<file path="src/rtl/bcd7seg_scan.sv">
// Three-digit common-anode seven-segment scanner. Each frame latches a new shadow copy of the BCD digits.
// Optional build macro LEADING_ZERO_BLANK_EN turns off leading-zero digits.
module bcd7seg_scan #(
  parameter int REFRESH_DIV  = 50000,
  parameter int BLANK_CYCLES = 4,
  parameter int DP_DIGIT     = 3
) (
  input  logic       clk,
  input  logic       rst,
  input  logic [3:0] d2,
  input  logic [3:0] d1,
  input  logic [3:0] d0,
  input  logic       blank,
  output logic [2:0] an,
  output logic [6:0] seg,
  output logic       dp
);

  localparam int PW = $clog2(REFRESH_DIV);
  localparam logic [PW-1:0] PRE_MAX   = PW'(REFRESH_DIV - 1);
  localparam logic [PW-1:0] PRE_GUARD = PW'(BLANK_CYCLES);

  logic [PW-1:0] pre;
  logic [1:0]    idx;
  logic [3:0]    sh2, sh1, sh0;
  logic [3:0]    cur;
  logic          wrap;
  logic          suppress;
  logic          en;

  function automatic logic [6:0] decode(input logic [3:0] bcd);
    case (bcd)
      4'd0:    decode = 7'h40;
      4'd1:    decode = 7'h79;
      4'd2:    decode = 7'h24;
      4'd3:    decode = 7'h30;
      4'd4:    decode = 7'h19;
      4'd5:    decode = 7'h12;
      4'd6:    decode = 7'h02;
      4'd7:    decode = 7'h78;
      4'd8:    decode = 7'h00;
      4'd9:    decode = 7'h10;
      default: decode = 7'h3F;
    endcase
  endfunction

  assign wrap = (pre == PRE_MAX);

  always_comb begin
    case (idx)
      2'd0:    cur = sh0;
      2'd1:    cur = sh1;
      default: cur = sh2;
    endcase
  end

`ifdef LEADING_ZERO_BLANK_EN
  // A lit decimal point pins its own digit and every digit below it on.
  always_comb begin
    suppress = 1'b0;
    if (idx == 2'd2)
      suppress = (sh2 == 4'd0);
    else if (idx == 2'd1)
      suppress = (sh2 == 4'd0) && (sh1 == 4'd0);
    if (DP_DIGIT <= 2 && int'(idx) <= DP_DIGIT)
      suppress = 1'b0;
  end
`else
  assign suppress = 1'b0;
`endif

  assign en = (pre >= PRE_GUARD) && !blank && !suppress;

  // Scan state, frame capture and registered outputs (one cycle behind idx/pre)
  always_ff @(posedge clk or posedge rst) begin
    if (rst) begin
      pre <= '0;
      idx <= 2'd0;
      sh2 <= 4'd0;
      sh1 <= 4'd0;
      sh0 <= 4'd0;
      an  <= 3'b111;
      seg <= 7'h7F;
      dp  <= 1'b1;
    end else begin
      pre <= wrap ? '0 : pre + PW'(1);
      if (wrap)
        idx <= (idx == 2'd2) ? 2'd0 : idx + 2'd1;
      if (wrap && idx == 2'd2) begin
        sh2 <= d2;
        sh1 <= d1;
        sh0 <= d0;
      end
      an  <= en ? ~(3'b001 << idx) : 3'b111;
      seg <= decode(cur);
      dp  <= ~(en && int'(idx) == DP_DIGIT);
    end
  end

endmodule

</file>
<file path="config.mk">
export PLATFORM = ihp-sg13g2
export DESIGN_NAME = bcd7seg_scan
export DESIGN_NICKNAME = d
export VERILOG_FILES = /design/src/rtl/bcd7seg_scan.sv
export SDC_FILE = /design/constraint.sdc
export NUM_CORES = 1
export LEC_CHECK = 0
export BUFFER_PORTS_ARGS = -buffer_cell sg13g2_buf_2
export CELL_PAD_IN_SITES_DETAIL_PLACEMENT = 0
export CELL_PAD_IN_SITES_GLOBAL_PLACEMENT = 2
export CORE_ASPECT_RATIO = 1.2
export CORE_MARGIN = 35
export CORE_UTILIZATION = 40
export DETAILED_ROUTE_END_ITERATION = 10
export GPL_ROUTABILITY_DRIVEN = 0
export PLACE_DENSITY = 0.89
export SLEW_MARGIN = 40
export SYNTH_ARGS = -nofsm -noshare
export SYNTH_HDL_FRONTEND = slang
export SYNTH_SLANG_ARGS = --single-unit
</file>
<file path="constraint.sdc">
create_clock -name clk -period 1.5 [get_ports clk]
set_clock_uncertainty 0.1 [all_clocks]
set_input_delay 0.15 -clock clk [delete_from_list [all_inputs] [get_ports clk]]
set_output_delay 0.15 -clock clk [all_outputs]
set_load 0.01 [all_outputs]
</file>
Yosys cells after proc, flatten, opt, wreduce, memory -nomap -nowiden. Memory sizes are Yosys's and may differ from the RTL's. A register that Yosys moved wholly into a read port is not among the register bits. Cells that the tools add are included.

$lt $le $gt $ge: 1. Reduce and logical (&&, ||, !) cells: 5. $add $sub $neg: 2. Shift-type cells: 1. Equality and inequality tests: 4. Bitwise operators: 2. Muxes and demuxes: 4.

Operator list (number): 16-bit by 1-bit adder with 16-bit output, second input constant (1); 16-bit == test, second input constant (1); 16-bit by 3-bit >= comparator with 1-bit output, second input constant (1); 16-bit 2-to-1 mux (1); 4-bit one-hot mux with 2 select lines (1); 2-bit by 1-bit == test with 1-bit output, second input constant (2); 1-bit logical AND (3); 3-bit 2-to-1 mux (1); 3-bit NOT (1); 1-bit by 2-bit << shifter with 3-bit output, first input constant (1); 2-bit by 1-bit adder with 2-bit output, second input constant (1); 2-bit == test, second input constant (1); 2-bit logical NOT (1); 2-bit 2-to-1 mux (1); 1-bit logical NOT (1); 1-bit NOT (1).

Flip-flop bits (word level): 34. Output and inout bits: 11. Input bits: 15. ROM bits: 112. Word-level logic and storage cells: 27. Memories kept: 1.

Memory list: (no name shown) (words 16, width 7, read ports 1, clocked after Yosys merged registers in 1, wr ports 0, line 32) `case (bcd)`.

Longest topological paths before layout. Gate-level depths: netlist of the first run.

Depth after elaboration: 4. Depth in mapped cells: 6. Depth with buffers taken out: 4.

Worst setup path before layout of the first run. No wires, ideal clock.

Path type: reg-to-reg. From: register pre[8]. To: register sh1[0]. Slack: 0.213 ns. Stages on the path, launching flop included: 6. Arrival: 1.066 ns. Required time: 1.278 ns. Cell sequence: dfrbpq_1 > and2_2 > nand4_1 > nor4_2 > buf_8 > mux2_1.

Word-level cells in the longest chain between the ends: 2.

RTL lines: from (decl) (line 23) `logic [PW-1:0] pre;`; from (signal assigned) (line 86) `pre <= wrap ? '0 : pre + PW'(1);`; 16-bit == test (line 47) `assign wrap = (pre == PRE_MAX);`; 1-bit logical AND (line 89) `if (wrap && idx == 2'd2) begin`; to (signal assigned) (line 80) `sh1 <= 4'd0;`; to (signal assigned) (line 91) `sh1 <= d1;`; to (decl) (line 25) `logic [3:0] sh2, sh1, sh0;`.

Every way passes these cells. A chain may end at the register's enable or synchronous reset.

Final worst setup path of the first run.
From: register pre[12]. To: register sh1[2].

Same word-level chain as after synthesis.

==> results of run 1 <==
## cells by family (layout without fill, tap and decap cells)
group | after synthesis | count (layout) | synth area share, %
simple gates | 57 | 57 | 15.5
flops | 41 | 41 | 57.9
buf+inv | 24 | 89 | 4.55
compound gates | 19 | 19 | 6.01
mux | 18 | 18 | 9.41
xor+xnor | 16 | 16 | 6.69
## stage by stage
step	utilization, %	instance area [um^2]
after floorplan	-	3470
after global placement	45.5	3800
after detailed placement	45.5	3800
after CTS	47.5	3960
after global routing	49.0	4100
final	49.0	4100
## power breakdown
| part | total (mW) | switching, mW | internal, mW |
|---|---|---|---|
| clock | 0.479 | 0.244 | 0.234 |
| combinational | 0.0445 | 0.0211 | 0.0233 |
| sequential | 1.44 | 0.000222 | 1.44 |
| total | 1.96 | 0.266 | 1.70 |
## worst register-to-register path, delay by kind of cell, from the launching register on
family	cells	stage delay (ps)
muxes	1	190
and+or+nand+nor	3	550
DFF	1	230
buffers and inverters	1	180
## cell usage after synthesis, drive strengths merged
| cell | number |
|---|---|
| mux2 | 18 |
| nor2 | 14 |
| nand4 | 6 |
| and2 | 6 |
| nand3 | 4 |
| inv | 19 |
| a22oi | 1 |
| nand2b | 4 |
| or3 | 1 |
| a221oi | 3 |
| nand2 | 5 |
| nor2b | 1 |
| nor4 | 5 |
| dfrbpq | 41 |
| xnor2 | 14 |
| xor2 | 2 |
| nor3 | 11 |
| a21o | 5 |
| o21ai | 5 |
| buf | 5 |
| a21oi | 5 |
## layer usage
metal / wire length [um] / global-route usage, % / vias up / part of all wire (%)
Metal5: 0 / 0 / - / 0
Metal3: 2420 / 4.88 / 13 / 42
Metal2: 3330 / 7.38 / 546 / 58
Metal4: 31 / 0 / 0 / 0.54
Metal1: - / - / 752 / -
## worst max-delay path by stage
stage               cells after the start  startpoint  slack, ps      end
finish                                  5     pre[12]        130   sh1[2]
detailed placement                      5     pre[12]         90   sh2[0]
global route                            5     pre[12]         30   sh1[2]
global placement                        5      pre[1]        130  pre[13]
floorplan                               5      pre[8]        210   sh1[0]
CTS                                     5     pre[12]         70   sh2[0]
## area by class of cell
class | instances | share of cell area [%]
clock buffers | 9 | 3.19
clock inverters | 7 | 0.930
inverters | 19 | 2.53
multi-input cells | 110 | 31.9
flip-flops and latches | 41 | 49.0
repair buffers | 54 | 12.5
## registers in the layout, summed over array words and instances (netlist names)
name,cells
sh2,4
pre,16
idx,2
an,3
sh0,4
seg,7
sh1,4
dp,1
## what timing repair did
item,4_1_cts,5_1_grt
setup buffers,0,2
resized for setup,0,1
hold buffers,0,7
hold endpoints to repair,0,7
endpoints found under the setup margin,0,7
==> reports/qor.yml, run 1 <==
die:
  initial_core_util_pct: 41.6
  boundaryPins: 26
  die_h_um: 172
  die_w_um: 155
  core_region_area_um2: 8350
  floorplan.rows: 26
  floorplan.die_area_um2: 26700
  num_tap_cells: 0
run_status:
  status: "completed"
worst_setup_path:
  timing.critical_path.slowest_cell_delay_ps: 230
  reg2regPathDepth: 5
  timing.critical_path.from_type: "flip-flop"
  critical_path.cell_chain: "nor4_2 -> nand2_1 -> nor4_2 -> buf_1 -> mux2_1"
  crit-reg2reg-launch: "pre[12]"
  setup_slack_reg_to_reg_ps: 130
  criticalPathCategory: "flip-flop to flip-flop"
  cp.arrival_ps: 1380
  worstPathBufferInverterCount: 1
  crit_family: "simple AND/OR/NAND/NOR gates"
  endpoint_kind: "flip-flop"
  regToRegEndpoint: "sh1[2]"
  crit_path_top_delay_cell: "dfrbpq_1"
  required_ps: 1510
  most_frequent_cell_on_the_critical_path: "nor4_2"
  crit_fanout: 5
clock_network:
  h-tree-depth: 3
  cts.path.max_buffers: 2
  cts.clk_slew.worst_paths_ps: 40
  clk_root_buffer_cell: "buf_4"
  cts_num_sinks: 41
  tritoncts_clock_tree: "done"
  worst_skew_pair.late_latency_ps: 220
  cts_buffers: 9
sta:
  fin_hold_ws_ps: 15.8
  max_freq_mhz: 731
  worst_setup_margin_ps: 132
  remaining_max_slew_budget_at_the_tightest_pin_pct: 89.7
  fanout_violations: 0
  finalHoldViolCount: 0
  timing.final.crit_period_ps: 1370
  setup_tns_ps: 0
  timing.final.max_slew_violations: 0
  grt_setup_unrepaired: "no"
  finalSetupViolations: 0
  worstMarginPinSlew_ps: 259
  final.period_utilization_pct: 91.2
synthesis:
  yosysWarningCount: 1
  synthCells: 175
  synth_area_per_cell_um2: 19.8
  synthTopCellsByArea: "dfrbpq_1 (58%), mux2_1 (9.4%), xnor2_1 (5.9%)"
  synth_top_cell_area_share_pct: 57.9
  biggest_area_consumer_among_synthesized_cells: "dfrbpq_1"
  synthesized_cell_area_um2: 3470
  ys_seq_elements: 41
  ys_seq_area_share_pct: 57.9
  postSynthNetCount: 190
  synth_cell_type_count: 26
place:
  dpl.hpwl_um: 4460
  place.detailed.instances: 215
  i_o_buffers: 25
  preCtsSetupSlack_ps: 85.9
min_path:
  holdPathEnd: "sh1[0]"
  holdPathStages: 2
  timing.hold.worst.class: "primary input to flip-flop"
  worstHoldStart: "d1[0]"
global_routing:
  grt_antenna_before_repair: 0
  global_route_wire_length_before_repair_um: 8770
  grt_util_all_layers_pct: 3.00
  grt_max_degree: 9
  via_count_of_the_first_global_routing_pass: 1386
  globalRoute.totalOverflow: 0
job:
  drv.max_cap_violation_count: 0
route:
  initialDrtViolationCount: 53
  routedWlPerCell_um: 24.1
  detailroute.via_count: 1311
  drt_drc_violations_left: 0
  routed_wl_um: 5780
  dr.pass1.iters: 4
  detail-route-antenna-nets: 0
  routed_via_density: 5.46
final_layout:
  seqCellArea_um2: 2010
  final_nets: 250
  most-common-layout-cells: "dfrbpq_1 (41), inv_1 (26), buf_2 (26)"
  fill_cells: 488
  layout.cells.non_filler: 240
  layout_commonest_cell: "dfrbpq_1"
  area_growth_pct: 18.0
  final_layout_size_suffix_gt1_share_pct: 16.7
  total_area_of_multi_input_combinational_cells_um2: 1300
  insertedDiodeCount: 0
pwr:
  power-per-cell-area_nw_per_um2: 480
  static-leakage-power_nw: 285
  post_route_total_power_mw: 1.96
  vdd_drop_max_uv: 2550
Note: power is estimated with default switching activity, not from simulation.
==> inputs of run 2 (changes only) <==
Settings changed: CORE_MARGIN 35 to 20.
==> run 2 against run 1 <==
  * Combinational power decreased by 7.2%
  * Clock power about the same
  * Setup slack got worse by 10 ps
  * Sequential share of layout area increased by 0.46 points
  * Register-to-register slack about the same
  * Count of clock-buffer cells in the layout is the same
  * Fmax fell by 0.75%
  * Power hardly changed
  * Critical path type unchanged
  * Largest power group unchanged
==> reports/qor.yml, run 2 (synthesized netlist as in run 1, its figures left out) <==
die:
  floorplan.die_area_um2: 17800
  initial_core_util_pct: 41.8
  die_h_um: 142
  core_region_area_um2: 8300
  die_w_um: 125
  boundaryPins: 26
  floorplan.rows: 26
  num_tap_cells: 0
final_layout:
  final_layout_size_suffix_gt1_share_pct: 16.5
  insertedDiodeCount: 0
  largestRegisters: "pre x16, seg x7"
  area_growth_pct: 16.9
  final_nets: 247
  layout_commonest_cell: "dfrbpq_1"
  most-common-layout-cells: "dfrbpq_1 (41), inv_1 (26), buf_2 (26)"
  largest-register: "pre"
  number_of_flip_flops_under_the_largest_register_name: 16
  postLayoutCoreUtil_pct: 48.9
job:
  drv.max_cap_violation_count: 0
run_status:
  status: "completed"
route:
  drt_drc_violations_left: 0
  detailroute.via_count: 1333
  dr.pass1.iters: 4
  routed_via_density: 5.62
  initialDrtViolationCount: 70
  routed_wl_um: 5110
  metal3WireLength_um: 2320
  detail-route-antenna-nets: 0
  routed_length_on_metal4_um: 23
  dr.max_layer_used: "Metal4"
  drt-metal2-wl_um: 2770
  routedWlPerCell_um: 21.6
clock_network:
  h-tree-depth: 3
  cts_buffers: 9
  tritoncts_clock_tree: "done"
  worst_skew_pair.late_latency_ps: 230
  cts.path.max_buffers: 2
  cts_resized: 0
  clk_root_buffer_cell: "buf_4"
  cts.clk_slew.worst_paths_ps: 40
  cts_num_sinks: 41
pwr:
  power.share.switching_pct: 13.6
  comb_power_share_pct: 2.1
  static-leakage-power_nw: 284
  power.switching_mw: 0.266
  intPower_mw: 1.70
  power-per-cell-area_nw_per_um2: 484
  seqPwrFrac_pct: 73.4
  p_clk_share_pct: 24.5
  vdd_drop_max_uv: 4450
min_path:
  holdPathEnd: "sh1[1]"
  holdPathStages: 2
  timing.hold.worst.class: "primary input to flip-flop"
  worstHoldStart: "d1[1]"
worst_setup_path:
  criticalPathCategory: "flip-flop to flip-flop"
  endpoint_kind: "flip-flop"
  reg2regPathDepth: 5
  critical_path.cell_chain: "and2_2 -> nand4_1 -> nor4_2 -> buf_2 -> mux2_1"
  timing.critical_path.slowest_cell_delay_ps: 230
  setup_slack_reg_to_reg_ps: 120
  crit-reg2reg-launch: "pre[8]"
  cp.arrival_ps: 1390
  crit_fanout: 8
  regToRegEndpoint: "sh0[3]"
  timing.critical_path.from_type: "flip-flop"
  crit_path_top_delay_cell: "dfrbpq_1"
  required_ps: 1510
sta:
  fanout_violations: 0
  grt_setup_unrepaired: "no"
  finalSetupViolations: 0
  fin_hold_ws_ps: 12.1
  worstMarginPinSlew_ps: 358
  final.period_utilization_pct: 91.9
  max_freq_mhz: 726
  finalHoldViolCount: 0
  remaining_max_slew_budget_at_the_tightest_pin_pct: 85.7
  timing.final.max_slew_violations: 0
  setup_tns_ps: 0
  timing.final.crit_period_ps: 1380
global_routing:
  grt_antenna_before_repair: 0
  grt_util_all_layers_pct: 4.40
  global_route_wire_length_before_repair_um: 8340
  grt_max_degree: 9
  via_count_of_the_first_global_routing_pass: 1412
  globalRoute.totalOverflow: 0
place:
  dpl.hpwl_um: 4000
  i_o_buffers: 25
## run 2: repair_timing
| item | 4_1_cts | 5_1_grt |
|---|---|---|
| hold buffers | 0 | 6 |
| hold endpoints to repair | 0 | 6 |
| setup buffers | 0 | 0 |
## run 2: worst max-delay path by stage
stage | slack (ps) | to | startpoint
final | 120 | sh0[3] | pre[8]
after global routing | 30 | sh0[3] | pre[12]
after floorplan | 210 | sh1[0] | pre[8]
after CTS | 110 | sh0[3] | pre[12]
after global placement | 200 | sh1[1] | pre[8]
after detailed placement | 130 | sh0[3] | pre[12]
## run 2: per-stage QoR
step	instances	power (mW)	area [um^2]	worst slack, ps
after floorplan	175	1.47	3470	213
after global placement	215	1.49	3790	196
after detailed placement	215	1.49	3790	131
after CTS	231	1.97	3960	115
after global routing	237	2.02	4060	32.9
final	237	1.96	4060	122
## run 2: layer usage
layer | up-vias | global-route usage (%)
Metal2 | 579 | 11.0
Metal1 | 748 | -
Metal4 | 0 | 0
Metal3 | 6 | 7.11
Metal5 | - | 0
## run 2: power groups by stage
| stage | Combinational (mW) | Sequential [mW] | Clock, mW |
|---|---|---|---|
| 6_report | 0.0413 | 1.44 | 0.480 |
| 5_1_grt | 0.0450 | 1.44 | 0.540 |
| 4_1_cts | 0.0328 | 1.44 | 0.495 |
| 3_5_place_dp | 0.0326 | 1.46 | 0 |
| 3_3_place_gp | 0.0324 | 1.46 | 0 |
| 2_1_floorplan | 0.0120 | 1.46 | 0 |
## run 2: layout make-up
class                           count  area [um^2]
Clock inverter                      7         38.1
Fill cell                         486         4250
Clock buffer                        9          131
Inverter                           19          103
Sequential cell                    41         2010
Timing Repair Buffer               51          472
Multi-Input combinational cell    110         1300
## run 2: critical path, delay by kind of cell, from the launching register on
family	cells	cell delay, ps
buffers and inverters	1	210
muxes	1	190
and+or+nand+nor	3	550
DFF	1	230
==> inputs of run 3 (changes only) <==
Settings changed: CORE_MARGIN 20 to 22, PLACE_DENSITY 0.89 to default, PLACE_DENSITY_LB_ADDON from default to 0.1.
==> run 3 against run 2 <==
  * Sequential power barely moved
  * Count of clock-buffer cells in the layout did not move
  * Critical path type unchanged
  * Hold slack got worse by 2.9 ps
==> reports/qor.yml, run 3 (synthesized netlist as in run 1, its figures left out) <==
run_status:
  status: "completed"
route:
  routed_wl_um: 5920
  routed_via_density: 5.99
  initialDrtViolationCount: 74
  detailroute.via_count: 1419
  drt_drc_violations_left: 0
  detail-route-antenna-nets: 0
  dr.pass1.iters: 4
  routedWlPerCell_um: 25.0
worst_setup_path:
  criticalPathCategory: "flip-flop to flip-flop"
  crit_fanout: 5
  cp.arrival_ps: 1380
  reg2regPathDepth: 5
  required_ps: 1510
  endpoint_kind: "flip-flop"
  timing.critical_path.from_type: "flip-flop"
pwr:
  intPower_mw: 1.70
  power.switching_mw: 0.285
  power-per-cell-area_nw_per_um2: 486
  vdd_drop_max_uv: 4590
  seqPwrFrac_pct: 72.5
  comb_power_share_pct: 2.4
  post_route_total_power_mw: 1.99
  static-leakage-power_nw: 282
  p_clk_share_pct: 25.0
  power.share.switching_pct: 14.3
place:
  i_o_buffers: 25
  dpl.hpwl_um: 4510
final_layout:
  most-common-layout-cells: "dfrbpq_1 (41), buf_2 (27), inv_1 (26)"
  total_area_of_multi_input_combinational_cells_um2: 1300
  area_growth_pct: 17.7
  number_of_flip_flops_under_the_largest_register_name: 16
  final_layout_size_suffix_gt1_share_pct: 16.9
  layout_commonest_cell: "dfrbpq_1"
  largest-register: "pre"
  fill_cells: 489
  largestRegisters: "pre x16, seg x7"
  seqCellArea_um2: 2010
  insertedDiodeCount: 0
  final_nets: 247
die:
  core_region_area_um2: 8300
  die_h_um: 146
  initial_core_util_pct: 41.8
  num_tap_cells: 0
  die_w_um: 129
  floorplan.rows: 26
  boundaryPins: 26
  floorplan.die_area_um2: 18800
job:
  drv.max_cap_violation_count: 0
sta:
  max_freq_mhz: 731
  timing.final.crit_period_ps: 1370
  grt_setup_unrepaired: "no"
  fanout_violations: 0
  finalSetupViolations: 0
  setup_tns_ps: 0
  final.period_utilization_pct: 91.3
  worstMarginPinSlew_ps: 324
  remaining_max_slew_budget_at_the_tightest_pin_pct: 87.1
  timing.final.max_slew_violations: 0
  finalHoldViolCount: 0
clock_network:
  tritoncts_clock_tree: "done"
  worst_skew_pair.late_latency_ps: 230
  cts.clk_slew.worst_paths_ps: 50
  cts_buffers: 9
  h-tree-depth: 3
  cts.path.max_buffers: 2
  cts_num_sinks: 41
  clk_root_buffer_cell: "buf_4"
global_routing:
  via_count_of_the_first_global_routing_pass: 1399
  grt_max_degree: 9
  global_route_wire_length_before_repair_um: 9210
  grt_util_all_layers_pct: 4.59
  globalRoute.totalOverflow: 0
  grt_antenna_before_repair: 0
min_path:
  timing.hold.worst.class: "primary input to flip-flop"
  holdPathStages: 2
==> run 3: cell count changes in the layout (fill, tap and decap cells not counted), sizes merged <==
cell / previous run / this run
dlygate4sd3: 6 / 9
buf: 54 / 51
==> run 3: what timing repair did <==
item	in CTS	in global routing
resized for setup	0	1
hold buffers	1	8
endpoints found under the setup margin	0	8
hold endpoints to repair	1	8
setup buffers	0	0
==> run 3: layout make-up <==
cell class | instances | share of cell area [%]
clock buffer | 9 | 3.20
clock inverter | 7 | 0.933
sequential | 41 | 49.2
timing repair buffer | 51 | 12.3
multi-input combinational | 110 | 31.9
inverter | 19 | 2.53
==> run 3: worst paths after layout <==
check	startpoint	end	slack, ps
max	pre[8]	sh0[0]	130
min	d1[3]	sh1[3]	9
max reg2reg	pre[8]	sh0[0]	130
min reg2reg	pre[1]	pre[1]	200
max in group asynchronous	rst	sh0[1]	710
min in group asynchronous	rst	an[2]	40
==> run 3: power by group through the flow <==
stage / Sequential [mW] / Combinational, mW / Clock, mW
2_1_floorplan: 1.46 / 0.0120 / 0
3_3_place_gp: 1.46 / 0.0326 / 0
3_5_place_dp: 1.46 / 0.0340 / 0
4_1_cts: 1.44 / 0.0356 / 0.512
5_1_grt: 1.44 / 0.0521 / 0.557
6_report: 1.44 / 0.0478 / 0.497
==> run 3: metal layers <==
metal   up-vias  wire length [um]  global-route usage (%)
Metal5        -                 0                       0
Metal2      628              3570                    13.3
Metal1      748                 -                       -
Metal4        0               257                   0.172
Metal3       43              2100                    5.75
==> run 3: stage by stage <==
step                instances  util (%)  setup slack (ps)  hold slack (ps)  instance area (um^2)
detailed placement        212      45.4              74.8              184                  3770
finish                    237      49.2               131             9.23                  4090
floorplan                 175         -               213              169                  3470
CTS                       229      47.6              52.0            0.687                  3950
global placement          212      45.4               139              180                  3770
global route              237      49.2              7.11            0.663                  4090
==> run 3: critical path, stage by stage (launching register included) <==
cell,delay (ps)
dfrbpq_1,240
and2_2,140
nand4_1,220
nor4_2,180
buf_1,180
mux2_1,190
